==> config.mk <==
export PLATFORM = asap7
export DESIGN_NAME = i2s_receiver
export DESIGN_NICKNAME = d
export VERILOG_FILES = /design/src/rtl/i2s_receiver.sv
export SDC_FILE = /design/constraint.sdc
export NUM_CORES = 1
export LEC_CHECK = 0
export ABC_AREA = 1
export BUFFER_PORTS_ARGS = -buffer_cell BUFx4_ASAP7_75t_R
export CORE_MARGIN = 1
export CORE_UTILIZATION = 60
export CORNER = WC
export CTS_BUF_LIST = BUFx8_ASAP7_75t_R BUFx16f_ASAP7_75t_R
export DETAILED_ROUTE_END_ITERATION = 6
export PLACE_DENSITY = 0.82
export SETUP_SLACK_MARGIN = 10.0
export SYNTH_ARGS = -nofsm -noshare
export SYNTH_HDL_FRONTEND = slang
export SYNTH_SLANG_ARGS = --single-unit
==> constraint.sdc <==
# times in ps, capacitances in fF
create_clock -name clk -period 1203 [get_ports clk]
set_input_delay 180.45 -clock clk [delete_from_list [all_inputs] [get_ports clk]]
set_output_delay 180.45 -clock clk [all_outputs]
set_load 1 [all_outputs]
==> src/rtl/i2s_receiver.sv <==
// I2S receiver: brings SCLK/LRCK/SDOUT from an external codec into the system
// clock domain, recovers one MSB-first PCM word per LRCK half and hands the
// words out on a valid/ready stream together with a channel tag.
// Sticky status flags record dropped words (overrun) and short slots (frame_err).
//
// Handshake: a word is transferred in every clk cycle where out_valid and
// out_ready are both 1. While out_valid is 1 and out_ready is 0, out_data and
// out_right hold their values. out_valid does not depend on out_ready within
// the same cycle.

module i2s_receiver #(
  parameter int BIT_DEPTH = 24,
  parameter int SLOT_BITS = 32
) (
  input  logic                 clk,
  input  logic                 rst,
  input  logic                 i2s_sclk,
  input  logic                 i2s_lrck,
  input  logic                 i2s_sdout,
  output logic [BIT_DEPTH-1:0] out_data,
  output logic                 out_right,
  output logic                 out_valid,
  input  logic                 out_ready,
  input  logic                 clear_status,
  output logic                 overrun,
  output logic                 frame_err
);

  // The bit counter only has to reach BIT_DEPTH, which never exceeds one slot.
  localparam int CNT_W = (SLOT_BITS > 2) ? $clog2(SLOT_BITS) : 1;

  typedef enum logic [1:0] {
    IDLE  = 2'd0,
    SKIP  = 2'd1,
    SHIFT = 2'd2,
    WAIT  = 2'd3
  } state_t;

  // Synchroniser chains: identical depth on all three inputs so that the
  // sampled lrck/sdout belong to the same SCLK rising edge as sclk_rise.
  logic sclk_meta, sclk_sync, sclk_d;
  logic lrck_meta, lrck_sync;
  logic sdout_meta, sdout_sync;

  // Receiver state; state is kept as a named signal for checker binding.
  state_t               state;
  logic                 chan;
  logic                 lrck_prev;
  logic                 primed;
  logic [CNT_W-1:0]     cnt;
  logic [BIT_DEPTH-1:0] shift;

  logic                 sclk_rise;
  logic                 lrck_edge;
  logic [BIT_DEPTH-1:0] shift_next;
  logic                 word_done;
  logic                 load_ok;

  // Two-flop synchronisers plus one extra sclk stage for edge detection.
  always_ff @(posedge clk or posedge rst) begin
    if (rst) begin
      sclk_meta  <= 1'b0;
      sclk_sync  <= 1'b0;
      sclk_d     <= 1'b0;
      lrck_meta  <= 1'b0;
      lrck_sync  <= 1'b0;
      sdout_meta <= 1'b0;
      sdout_sync <= 1'b0;
    end else begin
      sclk_meta  <= i2s_sclk;
      sclk_sync  <= sclk_meta;
      sclk_d     <= sclk_sync;
      lrck_meta  <= i2s_lrck;
      lrck_sync  <= lrck_meta;
      sdout_meta <= i2s_sdout;
      sdout_sync <= sdout_meta;
    end
  end

  // Event decode for the current clk cycle.
  always_comb begin
    sclk_rise  = sclk_sync & ~sclk_d;
    lrck_edge  = (lrck_sync != lrck_prev);
    shift_next = (shift << 1) | BIT_DEPTH'(sdout_sync);
    word_done  = sclk_rise && (state == SHIFT) && !lrck_edge &&
                 (cnt == CNT_W'(BIT_DEPTH - 1));
    load_ok    = !out_valid || out_ready;
  end

  // Slot FSM, output register and sticky status in one registered process.
  // Later assignments in this block take priority: a new word overrides the
  // acceptance clear of out_valid, and a status set overrides clear_status.
  always_ff @(posedge clk or posedge rst) begin
    if (rst) begin
      state     <= IDLE;
      chan      <= 1'b0;
      lrck_prev <= 1'b0;
      primed    <= 1'b0;
      cnt       <= '0;
      shift     <= '0;
      out_data  <= '0;
      out_right <= 1'b0;
      out_valid <= 1'b0;
      overrun   <= 1'b0;
      frame_err <= 1'b0;
    end else begin
      if (clear_status) begin
        overrun   <= 1'b0;
        frame_err <= 1'b0;
      end

      if (out_valid && out_ready) begin
        out_valid <= 1'b0;
      end

      if (sclk_rise) begin
        lrck_prev <= lrck_sync;

        case (state)
          IDLE: begin
            // The first bit after reset only establishes lrck_prev, so the
            // slot that was in progress at reset is skipped silently.
            if (!primed) begin
              primed <= 1'b1;
            end else if (lrck_edge) begin
              chan  <= lrck_sync;
              state <= SKIP;
            end
          end

          SKIP: begin
            if (lrck_edge) begin
              // A slot with no data bits at all is malformed.
              frame_err <= 1'b1;
              chan      <= lrck_sync;
            end else begin
              shift <= shift_next;
              cnt   <= CNT_W'(1);
              state <= SHIFT;
            end
          end

          SHIFT: begin
            if (lrck_edge) begin
              // Short slot: drop the partial word; this edge is the new
              // channel's delay bit.
              frame_err <= 1'b1;
              chan      <= lrck_sync;
              cnt       <= '0;
              state     <= SKIP;
            end else begin
              shift <= shift_next;
              cnt   <= cnt + CNT_W'(1);
              if (word_done) begin
                state <= WAIT;
              end
            end
          end

          WAIT: begin
            // Padding bits up to the end of the slot are ignored.
            if (lrck_edge) begin
              chan  <= lrck_sync;
              cnt   <= '0;
              state <= SKIP;
            end
          end

          default: begin
            state <= IDLE;
          end
        endcase
      end

      if (word_done) begin
        if (load_ok) begin
          out_data  <= shift_next;
          out_right <= chan;
          out_valid <= 1'b1;
        end else begin
          overrun <= 1'b1;
        end
      end
    end
  end

endmodule
==> results of run 1 <==
[where the power goes]
group	leakage (nW)	internal [mW]	switching (mW)
sequential	153	0.0578	0.0140
combinational	415	0.0147	0.0275
clock	40.5	0.0252	0.0189
[final cells by class]
cell class | count | area (um^2)
clock buffers | 11 | 1.92
clock inverters | 5 | 0.321
fillers | 397 | 22.2
inverters | 49 | 2.26
multi-input cells | 164 | 18.8
flip-flops and latches | 68 | 25.8
well taps | 66 | 1.92
tie cells | 68 | 2.97
repair buffers | 37 | 3.69
[worst min-delay path by stage]
stage	from	cells after the start	slack, ps	endpoint
2_1_floorplan	lrck_meta$_DFF_PP0_	1	67	lrck_sync$_DFF_PP0_
5_1_grt	sdout_meta$_DFF_PP0_	1	71	sdout_sync$_DFF_PP0_
3_3_place_gp	sdout_meta$_DFF_PP0_	1	67	sdout_sync$_DFF_PP0_
6_report	sdout_meta$_DFF_PP0_	1	68	sdout_sync$_DFF_PP0_
4_1_cts	sdout_meta$_DFF_PP0_	1	69	sdout_sync$_DFF_PP0_
3_5_place_dp	sdout_meta$_DFF_PP0_	1	69	sdout_sync$_DFF_PP0_
[synth_stat cells]
cell,instances
AND3x1,1
AND4x1,24
AO21x1,3
AO32x1,1
AOI21x1,27
BUFx12f,2
BUFx2,9
BUFx3,2
BUFx4f,1
BUFx6f,4
DFFASRHQNx1,68
INVx1,43
INVx2,6
NAND2x1,11
NAND2x2,1
NAND3x1,3
NAND3x2,1
NOR2x1,7
NOR2x2,5
NOR3x1,1
OA21x2,2
OAI21x1,66
OAI22x1,1
OR2x2,1
OR3x1,3
TIEHIx1,1
XNOR2x2,1
XOR2x2,5
[registers in the layout, indices dropped and copies added, names as in the netlist]
name	cells
overrun	1
out_right	1
cnt	5
out_data	24
shift	23
frame_err	1
primed	1
sclk_meta	1
state	2
chan	1
lrck_sync	1
lrck_meta	1
out_valid	1
sdout_sync	1
sclk_sync	1
lrck_prev	1
sdout_meta	1
sclk_d	1
[layout by cell type, fill, tap and decap left out]
cell type	n
NOR3x1	1
OR2x2	1
AND3x1	1
INVx2	8
NAND2x2	1
DFFASRHQNx1	68
AND4x1	24
OAI21x1	66
INVx1	43
NAND3x1	3
OA21x2	2
XNOR2x2	1
TIEHIx1	68
BUFx4	34
BUFx2	3
BUFx8	11
NAND2x1	11
OAI22x1	1
OR3x1	3
AO32x1	1
NAND3x2	1
NOR2x1	7
INVx3	2
NOR2x2	5
AOI21x1	27
XOR2x2	5
AO21x1	3
INVx4	1
[layer usage]
metal / vias up / track usage [%] / part of all wire [%]
M1: 1120 / - / -
M2: 1724 / 18.0 / 36
M3: 118 / 17.4 / 55
M4: 29 / 2.23 / 6.8
M5: 0 / 2.66 / 2.7
M6: 0 / 0 / 0
M7: - / 0 / 0
[per-stage QoR]
stage	hold WS (ps)	utilization [%]	instance area, um^2
6_report	68.1	72.2	57.7
5_1_grt	70.8	72.2	57.7
4_1_cts	68.5	72.2	57.7
3_5_place_dp	68.6	69.4	55.4
3_3_place_gp	67.3	69.4	55.4
2_1_floorplan	67.2	-	51.8
[logic make-up after synthesis]
kind of cell | count (synthesis) | share of synthesized area (%)
xor+xnor | 6 | 1.97
other cells | 1 | 0.0894
simple gates | 58 | 12.8
compound gates | 100 | 23.7
flops | 68 | 52.7
buf+inv | 67 | 8.76
==> results.sh, run 1 <==
export IMPL_status="complete, no violations"
export IMPL_die_area_um2=122
export IMPL_hold_buffers=0
export IMPL_synth_largest_area_cell="DFFASRHQNx1"
export IMPL_ys_ff_latch=68
export IMPL_cts_root_buf="BUFx8"
export IMPL_rsz0062_at_grt="no"
export IMPL_crit_fanout=26
export IMPL_avgSynthCellArea_um2=0.163
export IMPL_ir_drop_uv=1110
export IMPL_r2r_cells=5
export IMPL_crit_end="out_data[22]$_DFFE_PP0P_"
export IMPL_max_slew_margin_rel_pct=20.1
export IMPL_cts_tree="done"
export IMPL_avgViaCountPerCell=6.39
export IMPL_holdCritPathClass="register to register"
export IMPL_hold_violations=0
export IMPL_worst_path_buf_inv=3
export IMPL_initial_core_util_pct=61.2
export IMPL_period_needed_ps=564
export IMPL_hpwl_um=520
export IMPL_max_stage_delay_ps=133
export IMPL_die_h_um=11.0
export IMPL_yosysWarnings=1
export IMPL_pre_cts_ws_ps=563
export IMPL_boundaryPins=35
export IMPL_drcViolationCount=0
export IMPL_numCtsBuffers=9
export IMPL_area_growth_pct=17.9
export IMPL_worstMarginPinSlew_ps=256
export IMPL_grt_max_degree=39
export IMPL_grt_pass1_wl_um=1310
export IMPL_detail_route_antenna_nets=0
export IMPL_wl_m3_um=414
export IMPL_synth_distinct_cells=28
export IMPL_endpoint_kind="register"
export IMPL_drt_m2_wl_um=268
export IMPL_coreArea_um2=79.9
export IMPL_die_w_um=11.0
export IMPL_regToRegSetupSlack_ps=674
export IMPL_clk_latency_ps=74
export IMPL_r2r_end="out_data[22]$_DFFE_PP0P_"
export IMPL_cts_buffer_depth=2
export IMPL_clock_sinks=68
export IMPL_synthesis_area_um2=48.9
export IMPL_grt_overflow_total=0
export IMPL_power_density_nw_per_um2=2750
export IMPL_grt_usage_pct=8.25
export IMPL_diodes=0
export IMPL_critPathLaunch="out_ready"
export IMPL_place_congestion=0.544
export IMPL_crit_type="input port to register"
export IMPL_required_ps=1264
export IMPL_skew_ps=3.75
export IMPL_r2r_start="out_valid$_DFF_PP0_"
export IMPL_core_rowCount=33
export IMPL_start_kind="input port"
export IMPL_synth_top_area_share_pct=52.7
export IMPL_synth_area_top_cells="DFFASRHQNx1 (53%), OAI21x1 (16%), AOI21x1 (6.4%)"
export IMPL_fin_nets=404
export IMPL_tns_ps=0
export IMPL_post_cts_setup_buffer_count=0
export IMPL_clk_pin_slew_ps=22
export IMPL_post_cts_resized=0
export IMPL_io_buffers=34
export IMPL_finalCritPeriodShare_pct=46.9
export IMPL_wl_per_cell_um=1.61
export IMPL_maxCapViolCount=0
export IMPL_crit_cells=6
export IMPL_dr_pass1_iters=3
export IMPL_fmaxAchievable_mhz=1770
export IMPL_syn_inst=300
export IMPL_finalMaxSlewViolations=0
export IMPL_p_total_mw=0.159
export IMPL_p_leak_nw=609
export IMPL_routed_wl_um=754
export IMPL_vias=2991
export IMPL_cts_max_level=3
export IMPL_crit_path_cell_trace="BUFx4 > NOR2x1 > BUFx2 > INVx1 > NAND3x2 > OAI21x1"
export IMPL_cpMaxStageDelayCell="NAND3x2"
export IMPL_layout_drive_gt1_share_pct=18.7
export IMPL_wl_m4_um=51
export IMPL_grt_pass1_vias=2878
export IMPL_dp_cells=452
export IMPL_layout_setup_ws_ps=639
export IMPL_critPathArrivalTime_ps=625
export IMPL_ys_seq_area_share_pct=52.7
export IMPL_setup_viol=0
export IMPL_instances_no_fill=468
export IMPL_drt_iter0_markers=41
export IMPL_cp_top_family="buffers and inverters"
(Power assumes the default switching activity.)
==> inputs of run 2 (changes only) <==
- CORE_UTILIZATION: 60 -> 54
- PLACE_DENSITY: 0.82 -> 0.78
- clock period: 1203 -> 460 ps (I/O delays scaled with it)
==> results.sh, run 2 (synthesis results as in run 1) <==
export IMPL_cp_top_family="flip-flops"
export IMPL_avgViaCountPerCell=6.37
export IMPL_drcViolationCount=0
export IMPL_grt_pass1_wl_um=1320
export IMPL_crit_type="register to register"
export IMPL_fin_area_um2=58.5
export IMPL_hold_buffers=0
export IMPL_cts_root_buf="BUFx8"
export IMPL_io_buffers=34
export IMPL_initial_core_util_pct=56.4
export IMPL_maxCapViolCount=0
export IMPL_wl_per_cell_um=1.60
export IMPL_instances_no_fill=476
export IMPL_hold_violations=0
export IMPL_dpl_cell_area_um2=56.3
export IMPL_cts_tree="done"
export IMPL_power_density_nw_per_um2=7130
export IMPL_drt_iter0_markers=106
export IMPL_coreArea_um2=86.8
export IMPL_fmaxAchievable_mhz=2310
export IMPL_final_cell_mix="DFFASRHQNx1 (68), TIEHIx1 (68), OAI21x1 (66)"
export IMPL_place_congestion=0.513
export IMPL_grt_usage_pct=7.58
export IMPL_grt_max_degree=42
export IMPL_multi_input_area_um2=18.8
export IMPL_area_growth_pct=19.6
export IMPL_dr_pass1_iters=4
export IMPL_diodes=0
export IMPL_post_cts_resized=0
export IMPL_critPathMostFrequentCell="OAI21x1"
export IMPL_largest_reg_flops=24
export IMPL_cts_max_level=3
export IMPL_finalCritPeriodShare_pct=93.9
export IMPL_vias=3033
export IMPL_die_w_um=11.5
export IMPL_clock_sinks=68
export IMPL_dp_cells=461
export IMPL_skew_ps=4.31
export IMPL_routed_wl_um=762
export IMPL_hpwl_um=552
export IMPL_die_h_um=11.5
export IMPL_seqCellArea_um2=25.8
export IMPL_die_area_um2=133
export IMPL_start_kind="register"
export IMPL_status="complete, no violations"
export IMPL_regMostFlops="out_data"
export IMPL_endpoint_kind="register"
export IMPL_worstMarginPinSlew_ps=229
export IMPL_p_total_mw=0.417
export IMPL_critPathArrivalTime_ps=471
export IMPL_core_rowCount=34
export IMPL_worst_path_buf_inv=1
export IMPL_clk_pin_slew_ps=22
export IMPL_holdCritPathClass="input port to register"
export IMPL_detail_route_antenna_nets=0
export IMPL_fin_nets=411
export IMPL_cpMaxStageDelayCell="DFFASRHQNx1"
export IMPL_post_cts_setup_buffer_count=0
export IMPL_numCtsBuffers=9
export IMPL_boundaryPins=35
export IMPL_crit_path_cell_trace="XOR2x2 > NOR2x2 > NAND2x2 > BUFx6f > OAI21x1 > OAI21x1"
export IMPL_top_regs="out_data (24), shift (23), cnt (5)"
export IMPL_grt_overflow_total=0
export IMPL_layout_drive_gt1_share_pct=20.1
export IMPL_crit_fanout=13
export IMPL_max_slew_margin_rel_pct=28.3
export IMPL_tns_ps=0
export IMPL_p_leak_nw=627
export IMPL_grt_pass1_vias=2784
export IMPL_ir_drop_uv=3170
export IMPL_clk_latency_ps=75
export IMPL_required_ps=499
export IMPL_setup_viol=0
export IMPL_rsz0062_at_grt="no"
export IMPL_cts_buffer_depth=2
export IMPL_max_stage_delay_ps=116
export IMPL_fill_cells=440
export IMPL_period_needed_ps=432
export IMPL_finalMaxSlewViolations=0
==> run 2: cell count changes in the layout (fill, tap and decap cells not counted), sizes merged <==
cell / delta
BUF: +7
INV: -1
==> run 2: worst register-to-register path: cells and delay by family (launching register included) <==
kind	cells	stage delay [ps]
buffers and inverters	1	52
xor gates and xnor gates	1	85
and+or+nand+nor	2	98
DFF	1	116
AOI/OAI and AO/OA	2	45
==> run 2: path summary, 6_finish.rpt <==
check                      cells after the start  slack, ps                start                       end
max                                            6         28  lrck_sync$_DFF_PP0_   out_data[7]$_DFFE_PP0P_
min                                            1          6             i2s_sclk       sclk_meta$_DFF_PP0_
max reg2reg                                    6         28  lrck_sync$_DFF_PP0_   out_data[7]$_DFFE_PP0P_
min reg2reg                                    1         67  sclk_meta$_DFF_PP0_       sclk_sync$_DFF_PP0_
max in group asynchronous                      3        276                  rst  out_data[22]$_DFFE_PP0P_
min in group asynchronous                      2         47                  rst   out_data[5]$_DFFE_PP0P_
==> run 2: cell type report <==
type                            instances  area share [%]
Timing Repair Buffer                   44            7.63
Tap cell                               68            3.39
Sequential cell                        68            44.1
Multi-Input combinational cell        164            32.2
Clock inverter                          4           0.499
Inverter                               49            3.86
Tie cell                               68            5.09
Clock buffer                           11            3.29
==> run 2: stage by stage <==
stage	worst slack [ps]	util (%)	hold WS, ps
global route	13.9	67.4	2.09
finish	27.9	67.4	5.66
CTS	30.0	67.4	4.37
floorplan	61.4	-	50.1
detailed placement	30.3	64.9	68.1
global placement	41.7	64.9	67.4
==> run 2: routing by layer <==
layer / global-route usage (%) / vias up / part of all wire [%] / wire [um]
M1: - / 1133 / - / -
M4: 2.66 / 27 / 8.1 / 62
M5: 2.26 / 0 / 3.0 / 23
M7: 0 / - / 0 / 0
M6: 0 / 0 / 0 / 0
M3: 15.3 / 161 / 52 / 399
M2: 17.1 / 1712 / 36 / 277
==> run 2: power by group <==
group	total, mW	internal (mW)	switching, mW
clock	0.115	0.0657	0.0491
combinational	0.116	0.0421	0.0733
sequential	0.187	0.151	0.0352
